--- config.mk ---
export PLATFORM = ihp-sg13g2
export DESIGN_NAME = serial_addsub
export DESIGN_NICKNAME = d
export VERILOG_FILES = /design/src/rtl/serial_addsub_pkg.sv /design/src/rtl/addsub_digit.sv /design/src/rtl/serial_addsub.sv
export SDC_FILE = /design/constraint.sdc
export NUM_CORES = 1
export LEC_CHECK = 0
export BUFFER_PORTS_ARGS = -buffer_cell sg13g2_buf_2
export CAP_MARGIN = 15
export CORE_ASPECT_RATIO = 0.7
export CORE_MARGIN = 25
export CORE_UTILIZATION = 30
export DETAILED_ROUTE_END_ITERATION = 16
export PLACE_DENSITY = 0.52
export SYNTH_ARGS = -nofsm -noshare
export SYNTH_HDL_FRONTEND = slang
export SYNTH_SLANG_ARGS = --single-unit
--- constraint.sdc ---
create_clock -name clk -period 1.3 [get_ports clk]
set_input_delay 0.065 -clock clk [delete_from_list [all_inputs] [get_ports clk]]
set_output_delay 0.065 -clock clk [all_outputs]
set_load 0.005 [all_outputs]
--- src/rtl/serial_addsub_pkg.sv ---
// Shared types and helpers for the digit-serial adder/subtractor.
package serial_addsub_pkg;

  typedef enum logic [1:0] {
    IDLE,
    RUN,
    DONE
  } state_t;

  // One extra bit so that a single-digit configuration still gets a 1-bit counter.
  function automatic int unsigned cnt_width(input int unsigned ndig);
    return $clog2(ndig) + 1;
  endfunction

endpackage

--- src/rtl/addsub_digit.sv ---
// DIGIT-wide ripple slice of 1-bit full adders; also exposes the carry into its top bit.
module addsub_digit #(
  parameter int unsigned DIGIT = 1
) (
  input  logic [DIGIT-1:0] x,
  input  logic [DIGIT-1:0] y,
  input  logic             cin,
  output logic [DIGIT-1:0] s,
  output logic             cout,
  output logic             c_msb
);

  logic c;

  always_comb begin
    s     = '0;
    c     = cin;
    c_msb = cin;
    for (int i = 0; i < int'(DIGIT); i++) begin
      c_msb = c;
      s[i]  = x[i] ^ y[i] ^ c;
      c     = (x[i] & y[i]) | (c & (x[i] ^ y[i]));
    end
    cout = c;
  end

endmodule

--- src/rtl/serial_addsub.sv ---
// Multi-cycle adder/subtractor: DIGIT bits per clock, LSB first, through a registered carry.
module serial_addsub
  import serial_addsub_pkg::*;
#(
  parameter int unsigned WIDTH = 8,
  parameter int unsigned DIGIT = 1
) (
  input  logic             clk,
  input  logic             rst_n,
  input  logic             start,
  input  logic             sub,
  input  logic [WIDTH-1:0] a,
  input  logic [WIDTH-1:0] b,
  output logic             busy,
  output logic             done,
  output logic [WIDTH-1:0] result,
  output logic             cout,
  output logic             ovf
);

  localparam int unsigned NDIG = WIDTH / DIGIT;
  localparam int unsigned CW   = cnt_width(NDIG);

  state_t           state;
  logic [WIDTH-1:0] op_a;
  logic [WIDTH-1:0] op_b;
  logic [WIDTH-1:0] acc;
  logic             carry;
  logic [CW-1:0]    cnt;

  logic [DIGIT-1:0] slice_s;
  logic             slice_cout;
  logic             slice_cmsb;
  logic [WIDTH-1:0] acc_next;

  addsub_digit #(
    .DIGIT(DIGIT)
  ) u_digit (
    .x    (op_a[DIGIT-1:0]),
    .y    (op_b[DIGIT-1:0]),
    .cin  (carry),
    .s    (slice_s),
    .cout (slice_cout),
    .c_msb(slice_cmsb)
  );

  // New digit enters at the top; after NDIG shifts the LSB digit sits at bit 0.
  assign acc_next = WIDTH'({slice_s, acc} >> DIGIT);

  always_ff @(posedge clk) begin
    if (!rst_n) begin
      state  <= IDLE;
      op_a   <= '0;
      op_b   <= '0;
      acc    <= '0;
      carry  <= 1'b0;
      cnt    <= '0;
      busy   <= 1'b0;
      done   <= 1'b0;
      result <= '0;
      cout   <= 1'b0;
      ovf    <= 1'b0;
    end else begin
      done <= 1'b0;
      case (state)
        IDLE, DONE: begin
          if (start) begin
            state <= RUN;
            busy  <= 1'b1;
            op_a  <= a;
            op_b  <= sub ? ~b : b;
            carry <= sub;
            cnt   <= '0;
          end else begin
            state <= IDLE;
            busy  <= 1'b0;
          end
        end
        RUN: begin
          acc   <= acc_next;
          op_a  <= op_a >> DIGIT;
          op_b  <= op_b >> DIGIT;
          carry <= slice_cout;
          cnt   <= cnt + CW'(1);
          // Last digit: the slice's top-bit carry-in is the carry into the word MSB.
          if (cnt == CW'(NDIG - 1)) begin
            state  <= DONE;
            busy   <= 1'b0;
            done   <= 1'b1;
            result <= acc_next;
            cout   <= slice_cout;
            ovf    <= slice_cout ^ slice_cmsb;
          end
        end
        default: begin
          state <= IDLE;
          busy  <= 1'b0;
        end
      endcase
    end
  end

endmodule

# After elaboration in Yosys (flattened, before gate mapping)
# Index checks and enable logic that the tools add are counted.
dict set report word_totals {
  ramBits 0
  memories 0
  out_inout_bits 12
  rom_bits 0
  reg_bits 43
  latch_bits 0
}
dict set report op_classes {
  mul 0
  shifts 0
  magnitude_cmp 0
  eq_ne 5
  n_reduce_logical 6
  muxes 16
  bitwise_logic 7
  addsub 1
  div 0
}
# op n
set op_table {}
lappend op_table {{$pmux 8 s2} 2}
lappend op_table {{$mux 8} 3}
lappend op_table {{$not 8->8} 1}
lappend op_table {{$pmux 4 s2} 1}
lappend op_table {{$reduce_and 2->1} 3}
lappend op_table {{$mux 1} 5}
lappend op_table {{$add 4x1->4 const B} 1}
lappend op_table {{$eq 4x3->1 const B} 1}
lappend op_table {{$mux 4} 1}
lappend op_table {{$ne 2x2->1 const B} 2}
lappend op_table {{$pmux 1 s2} 2}
lappend op_table {{$pmux 2 s2} 1}
lappend op_table {{$xor 1x1->1} 3}
lappend op_table {{$and 1x1->1} 2}
lappend op_table {{$eq 2x1->1 const B} 1}
lappend op_table {{$eq 2x2->1 const B} 1}
lappend op_table {{$logic_not 2->1} 1}
lappend op_table {{$mux 2} 1}
lappend op_table {{$reduce_bool 2->1} 1}
lappend op_table {{$reduce_or 2->1} 1}
lappend op_table {{$or 1x1->1} 1}

# Longest topological paths before layout
# Gate-level depths: netlist of run 1.
dict set report depth {
  depth_word 4
  ltp_mapped 6
  ltp_nobuf 4
}

# Cells and area by module
# From an unflattened synthesis of run 1, not the netlist that was laid out.
dict set report unflattened {
  hier_cells 201
  hier_area_um2 3631.9
}
# mod cells_each area_per_inst_um2 n_inst
set modules_own_cells {}
lappend modules_own_cells {serial_addsub 195 3572.0 1}
lappend modules_own_cells {addsub_digit 6 59.9 1}

# Worst setup path before layout of run 1
# Ideal clock, no wire load.
dict set report synth_timing {
  path_kind {flip-flop to flip-flop}
  from {register state[0]}
  to {register result[0]}
  slack_ns 0.394
  arrival_time_ns 0.778
  setup_ns 0.128
  synth_period_minus_slack_ns 0.906
  path_stages_with_launch 7
  t_required_ns 1.172
  path_cell_list {dfrbpq_1 nand2b_2 buf_8 nor3_2 buf_8 nand2b_1 a21oi_2}
}
dict set report synth_between {
  elab_chain_cells 2
}
# element line_no
set synth_rtl {}
lappend synth_rtl {{start, declared} serial_addsub.sv:24} ;# state_t state;
lappend synth_rtl {{start signal, assigned} serial_addsub.sv:52} ;# state <= IDLE;
lappend synth_rtl {{start signal, assigned} serial_addsub.sv:68} ;# state <= RUN;
lappend synth_rtl {{start signal, assigned} serial_addsub.sv:75} ;# state <= IDLE;
lappend synth_rtl {{$eq 2x1->1} serial_addsub.sv:65} ;# case (state)
lappend synth_rtl {{$reduce_and 2->1 (no source line)} --}
lappend synth_rtl {{end signal, assigned} serial_addsub.sv:90} ;# result <= acc_next;
lappend synth_rtl {{end, declared} serial_addsub.sv:16} ;# output logic [WIDTH-1:0] result,
# Every way passes these cells.
# A chain may end at the register's enable or synchronous reset.

# Worst setup path in the final report of run 1
dict set report layout_timing {
  from {register state[0]}
  to {register op_a[6]}
}
dict set report layout_between {
  elab_chain_cells 4
  elab_cells_between_ends 8
}
# element line_no
set layout_rtl {}
lappend layout_rtl {{$eq 2x2->1 / $logic_not 2->1 (equally long branches)} serial_addsub.sv:65}
lappend layout_rtl {{$reduce_or 2->1} serial_addsub.sv:65}
lappend layout_rtl {{$ne 2x2->1 (no source line) / $reduce_bool 2->1 (equally long branches)} --}
lappend layout_rtl {{$reduce_and 2->1 (no source line)} --}
lappend layout_rtl {{end signal, assigned} serial_addsub.sv:81} ;# op_a <= op_a >> DIGIT;
lappend layout_rtl {{end, declared} serial_addsub.sv:25} ;# logic [WIDTH-1:0] op_a;
# Several ways; a longest one is shown, not always the timed one.

==> impl_metrics.ini, run 1 <==
[outcome]
run_status = complete, no violations

[sta]
timing.clock.skew_ps = 3.53
report.final.hold_viol_count = 0
setup_slack_ps = 192
grt_setup_unrepaired = false
max_slew_margin_pct = 89.8
report.final.setup_viol = 0
final_worst_path_period_share_pct = 85.3
tightest_slew_ps = 256
hold-worst-slack_ps = 44.4
fin_setup_tns_ps = 0
slew_violations = 0
pins_over_their_fanout_limit = 0
maximum_clock_frequency_ghz = 0.902
post-route-min-period_ps = 1110

[clock_tree]
cts_made_buffers = 9
worst_skew_pair.late_latency_ps = 230
cts-htree-levels = 3
cts_root_buf = buf_4
cts_post_setup_buffers_inserted = 0
tritoncts = built
cts.clk_slew.worst_paths_ps = 40
clock_sinks = 41
clk_path_buf_depth = 2

[floorplan]
placementRows = 23
die_y_um = 141
width_of_the_chip_um = 180
tap_cell_count = 0
die-area_mm2 = 0.0255
core_box_area_mm2 = 0.0113
boundaryPins = 32
floorplan.initialDensity_pct = 31.7

[power_and_ir_drop]
intPower_mw = 2.09
static-leakage-power_nw = 447
power_frac_clock_pct = 22.7
sw_frac_of_total_pct = 16.9
power_per_cell_area_mw_per_mm2 = 586
pwr-share-comb_pct = 6.7
reg_power_share_pct = 70.6
p_total_mw = 2.52
irDropWorstVdd_v = 0.00289
net-switching-power_uw = 425

[worst_setup_path]
worst-r2r-setup-slack_ps = 190
worstPathMaxFanout = 7
worst-path-buf-inv = 2
worst_path_most_repeated_cell = buf_1
worst_r2r_endpoint = op_a[6]
worstPathCellList = nor2b_2 -> buf_1 -> buf_1 -> a22oi_1 -> a21oi_1
worst_ep_arrival_time_ps = 1210
slowest_stage_delay_cp_ps = 230
crit_path_top_delay_cell = dfrbpq_1
critPathLaunchType = register
kind_of_end_point_of_the_critical_path = register
critPathKind = reg2reg
worstPathRequired_ps = 1400
critical_path.top_delay_family = buffers and inverters
reg2reg_depth = 5
crit-reg2reg-launch = state[0]

[finish]
fillers = 738
post_layout_nets = 307
layout-drive-gt1-share_pct = 20.9
area.growth.synth_to_final_pct = 20.5
insertedDiodeCount = 0

[synthesis]
yosysUniqueCellTypes = 26
netlist_top_cells_area = dfrbpq_1 56%, a21oi_1 7.6%, nand2_1 6.5%
synth-warning-count = 1
synth_seq_area_share_pct = 56.3
cell_type_with_the_highest_aggregate_area_in_the_netlist = dfrbpq_1
yosys.area.top_type_share_pct = 56.3
ys_top_cells_by_count = 41 x dfrbpq_1, 32 x nand2_1, 30 x a21oi_1
synth_seq_cells = 41
synth.most_common_cell = dfrbpq_1
synth-main-ff-cell = dfrbpq_1
synthCells = 197
synth_area_mm2 = 0.00357
syn_area_per_cell_um2 = 18.1

[detailed_routing]
post-route-drc-count = 0
initialDrtViolationCount = 78
drt_pre_antenna_iters = 4
wirelength_um = 6080
vias_per_cell = 5.08
antenna_left = 0
routedWlPerCell_um = 20.8
vias = 1483

[min_path]
worstHoldPathCells = 3
worst_hold_path_type = in2reg
worst_hold_path.endpoint = state[0]
min_from = start

[global_routing]
number_of_global_route_vias_before_repair = 1634
globalRouteOverflowTotal = 0
grt_first_pass_wirelength_um = 9620
antenna_found_initial = 0
global_route.usage.total_pct = 3.37
grt_max_degree = 9

[place]
gp_congestion = 0.476
hpwl_um = 4710
dp_worst_slack_ps = 90.8
port_buffers = 31

[job]
maxCapViolCount = 0
[worst register-to-register path: stages (launching register included)]
cell and delay [ps]:
dfrbpq_1 230, nor2b_2 190, buf_1 190, buf_1 180, a22oi_1 110, a21oi_1 80
[cells in the final DEF, fill, tap and decap left out]
master | synthesis | final
buf_4 | 2 | 9
nor2_2 | 1 | 1
and2_1 | 3 | 3
inv_1 | 1 | 8
tiehi | 1 | 41
nand3_1 | 2 | 2
a21oi_1 | 30 | 30
nand2b_1 | 12 | 12
nor3_1 | 1 | 1
dfrbpq_1 | 41 | 41
nor2_1 | 7 | 7
nand2_1 | 32 | 32
or2_2 | 1 | 1
buf_1 | 6 | 19
nand2b_2 | 1 | 1
xnor2_1 | 2 | 2
nor2b_2 | 0 | 1
o21ai_1 | 3 | 3
a21oi_2 | 7 | 7
nand3b_1 | 2 | 2
dlygate4sd3_1 | 0 | 1
a22oi_1 | 17 | 17
buf_2 | 2 | 33
nand2_2 | 7 | 7
nor3_2 | 1 | 1
nor2b_1 | 2 | 1
xor2_1 | 9 | 9
[stage by stage]
| step | utilization [%] | instance area (um2) | std cells |
|---|---|---|---|
| 2_1_floorplan | - | 3860 | 237 |
| 3_3_place_gp | 36.5 | 4110 | 275 |
| 3_5_place_dp | 36.5 | 4110 | 275 |
| 4_1_cts | 38.1 | 4300 | 292 |
| 5_1_grt | 38.2 | 4300 | 292 |
| 6_report | 38.2 | 4300 | 292 |
[repair_timing]
action                                 CTS  global route
setup endpoints to repair                0             5
endpoints found under the hold margin    2             0
resized for setup                        0             1
hold buffers                             1             0
[area by class of cell]
cell class              count  area, um2  area share [%]
clock buffers               9        131            3.04
clock inverters             7       38.1           0.886
inverters                   1       5.44           0.127
multi-input cells         140       1370            31.8
flip-flops and latches     41       2010            46.7
tie cells                  41        298            6.92
repair buffers             53        454            10.5
[logic make-up after synthesis]
group,after synthesis,synth area share [%]
flip-flops,41,56.3
AO/OA/AOI/OAI,57,16.4
other,1,0.203
buffers and inverters,15,5.34
AND/OR/NAND/NOR,72,17.3
XOR/XNOR,11,4.47
[routing by layer]
layer | part of all wire (%) | vias to the layer above | wire, um | track usage (%)
Metal5 | 0 | - | 0 | 0
Metal4 | 0.31 | 0 | 19 | 0
Metal3 | 49 | 6 | 2960 | 6.32
Metal2 | 51 | 633 | 3110 | 7.26
Metal1 | - | 844 | - | -
[power groups by stage]
stage / combinational (mW) / sequential, mW / clock [mW]
2_1_floorplan: 0.126 / 1.80 / 0
4_1_cts: 0.170 / 1.78 / 0.587
5_1_grt: 0.194 / 1.78 / 0.635
3_3_place_gp: 0.167 / 1.80 / 0
3_5_place_dp: 0.167 / 1.80 / 0
6_report: 0.169 / 1.78 / 0.572
[worst max path at each step]
stage                         from         to  slack [ps]  depth (start not counted)
after floorplan           state[0]  result[0]         390                          6
after global placement    state[0]    op_a[6]         100                          5
after detailed placement  state[0]    op_a[6]          90                          5
after CTS                 state[0]    op_a[6]          80                          5
after global routing      state[0]    op_a[2]          70                          5
final                     state[0]    op_a[6]         190                          5
[state kept, by name (all words and copies together) (netlist names), 2 cells and up]
signal	count
acc	7
cnt	4
op_a	8
op_b	8
result	8
state	2
No activity file was read; power rests on OpenSTA's default activity.
==> inputs of run 2 (changes only) <==
--- a/config.mk
+++ b/config.mk
@@ -11,6 +11,7 @@
 export CORE_MARGIN = 25
 export CORE_UTILIZATION = 30
 export DETAILED_ROUTE_END_ITERATION = 16
+export GPL_TIMING_DRIVEN = 0
 export PLACE_DENSITY = 0.52
 export SYNTH_ARGS = -nofsm -noshare
 export SYNTH_HDL_FRONTEND = slang
==> constraint.sdc (replaced) <==
create_clock -name clk -period 1.3 [get_ports clk]
set_input_delay 0.195 -clock clk [delete_from_list [all_inputs] [get_ports clk]]
set_output_delay 0.195 -clock clk [all_outputs]
set_load 0.005 [all_outputs]
==> impl_metrics.ini, run 2 (synthesis gave the netlist of run 1 again) <==
[detailed_routing]
post-route-drc-count = 0
initialDrtViolationCount = 58
routedWlPerCell_um = 22.6
vias = 1526
drt_pre_antenna_iters = 4
wirelength_um = 6830
vias_per_cell = 5.05
antenna_left = 0

[floorplan]
width_of_the_chip_um = 180
die-area_mm2 = 0.0255
tap_cell_count = 0
placementRows = 23
floorplan.initialDensity_pct = 31.7
core_box_area_mm2 = 0.0113
die_y_um = 141
boundaryPins = 32

[clock_tree]
cts.clk_slew.worst_paths_ps = 40
ctsHoldBuffers = 0
cts-htree-levels = 3
worst_skew_pair.late_latency_ps = 230
tritoncts = built
cts_made_buffers = 9
clk_path_buf_depth = 2
clock_sinks = 41
cts_root_buf = buf_4

[worst_setup_path]
critPathLaunchType = register
worstPathRequired_ps = 1400
critPathKind = reg2reg
kind_of_end_point_of_the_critical_path = register
worstPathMaxFanout = 8
worst_ep_arrival_time_ps = 1310

[global_routing]
globalRouteOverflowTotal = 0
use_metal4_pct = 0
global_route.usage.total_pct = 3.78
global_route.peak_usage_layer = Metal2
grtUsagemetal2_pct = 7.73
grt_max_degree = 9
grt_first_pass_wirelength_um = 10500
antenna_found_initial = 0
number_of_global_route_vias_before_repair = 1657
globalRoutemetal3Util_pct = 7.40

[finish]
fillers = 730
area.growth.synth_to_final_pct = 25.2
post-route-cell-area_mm2 = 0.00447
layout-drive-gt1-share_pct = 24.5
insertedDiodeCount = 0
post_layout_nets = 317
largest_registers = op_a: 8 flops, op_b: 8 flops, result: 8 flops
layout_common_cells = 41 x dfrbpq_1, 41 x tiehi, 40 x buf_2

[sta]
report.final.hold_viol_count = 0
maximum_clock_frequency_ghz = 0.827
max_slew_margin_pct = 90.8
timing.clock.skew_ps = 4.13
post-route-min-period_ps = 1210
tightest_slew_ps = 230
slew_violations = 0
pins_over_their_fanout_limit = 0
hold-worst-slack_ps = 130
final_worst_path_period_share_pct = 93.0
report.final.setup_viol = 0

[power_and_ir_drop]
static-leakage-power_nw = 440
power_per_cell_area_mw_per_mm2 = 571
irDropWorstVdd_v = 0.00460

[min_path]
worst_hold_path_type = in2reg

[place]
placed_area_mm2 = 0.00423
port_buffers = 30
hpwl_um = 5280
gp_congestion = 0.477

[job]
maxCapViolCount = 0

[outcome]
run_status = complete, no violations
[run 2: cell types whose count changed in the layout (fill, tap and decap cells not counted), sizes merged]
cell | previous run | this run
buf | 61 | 72
dlygate4sd3 | 1 | 0
[run 2: cell type report]
cell class,instances,area [um2],area share [%]
Buffer,14,185,4.14
Clock buffer,9,131,2.92
Clock inverter,7,38.1,0.852
Inverter,1,5.44,0.122
Multi-Input combinational cell,140,1360,30.5
Sequential cell,41,2010,44.9
Tie cell,41,298,6.66
Timing Repair Buffer,49,441,9.86
[run 2: power breakdown]
group          switching (mW)  internal (mW)
Sequential             0.0208           1.76
Clock                   0.304          0.271
Combinational           0.112         0.0887
Total                   0.437           2.12
[run 2: worst paths after layout]
kind              slack [ps]  startpoint         to  cells after the start
hold / removal           130       rst_n   state[1]                      2
hold reg to reg          300      acc[1]  result[0]                      2
setup reg to reg          90    state[0]        ovf                      9
setup / recovery          90    state[0]        ovf                      9
[run 2: critical path: stages (launching register included)]
cell and delay, ps:
dfrbpq_1 220, nand2b_2 70, buf_8 80, buf_2 110
nor3_2 120, buf_2 120, buf_8 70, buf_2 140
nand2_2 70, a21oi_2 70
[run 2: metal layers]
| layer | routed length, um | vias to the layer above |
|---|---|---|
| Metal5 | 0 | - |
| Metal1 | - | 864 |
| Metal2 | 3320 | 654 |
| Metal3 | 3490 | 8 |
| Metal4 | 23 | 0 |
[run 2: metrics by stage]
stage	worst slack [ps]	util [%]	power (mW)	setup TNS [ps]	cells
3_3_place_gp	220	36.7	1.98	0	267
3_5_place_dp	-237	37.6	1.99	-2880	281
5_1_grt	-0.111	39.7	2.66	-0.111	302
6_report	91.4	39.7	2.55	0	302
2_1_floorplan	394	-	1.92	0	237
4_1_cts	4.34	39.3	2.57	0	299
[run 2: what timing repair did]
action                                  4_1_cts  5_1_grt
gates resized for setup                       4        5
pin swaps                                     1        2
setup buffers                                 2        3
gates cloned                                  0        0
endpoints found under the setup margin       19       20
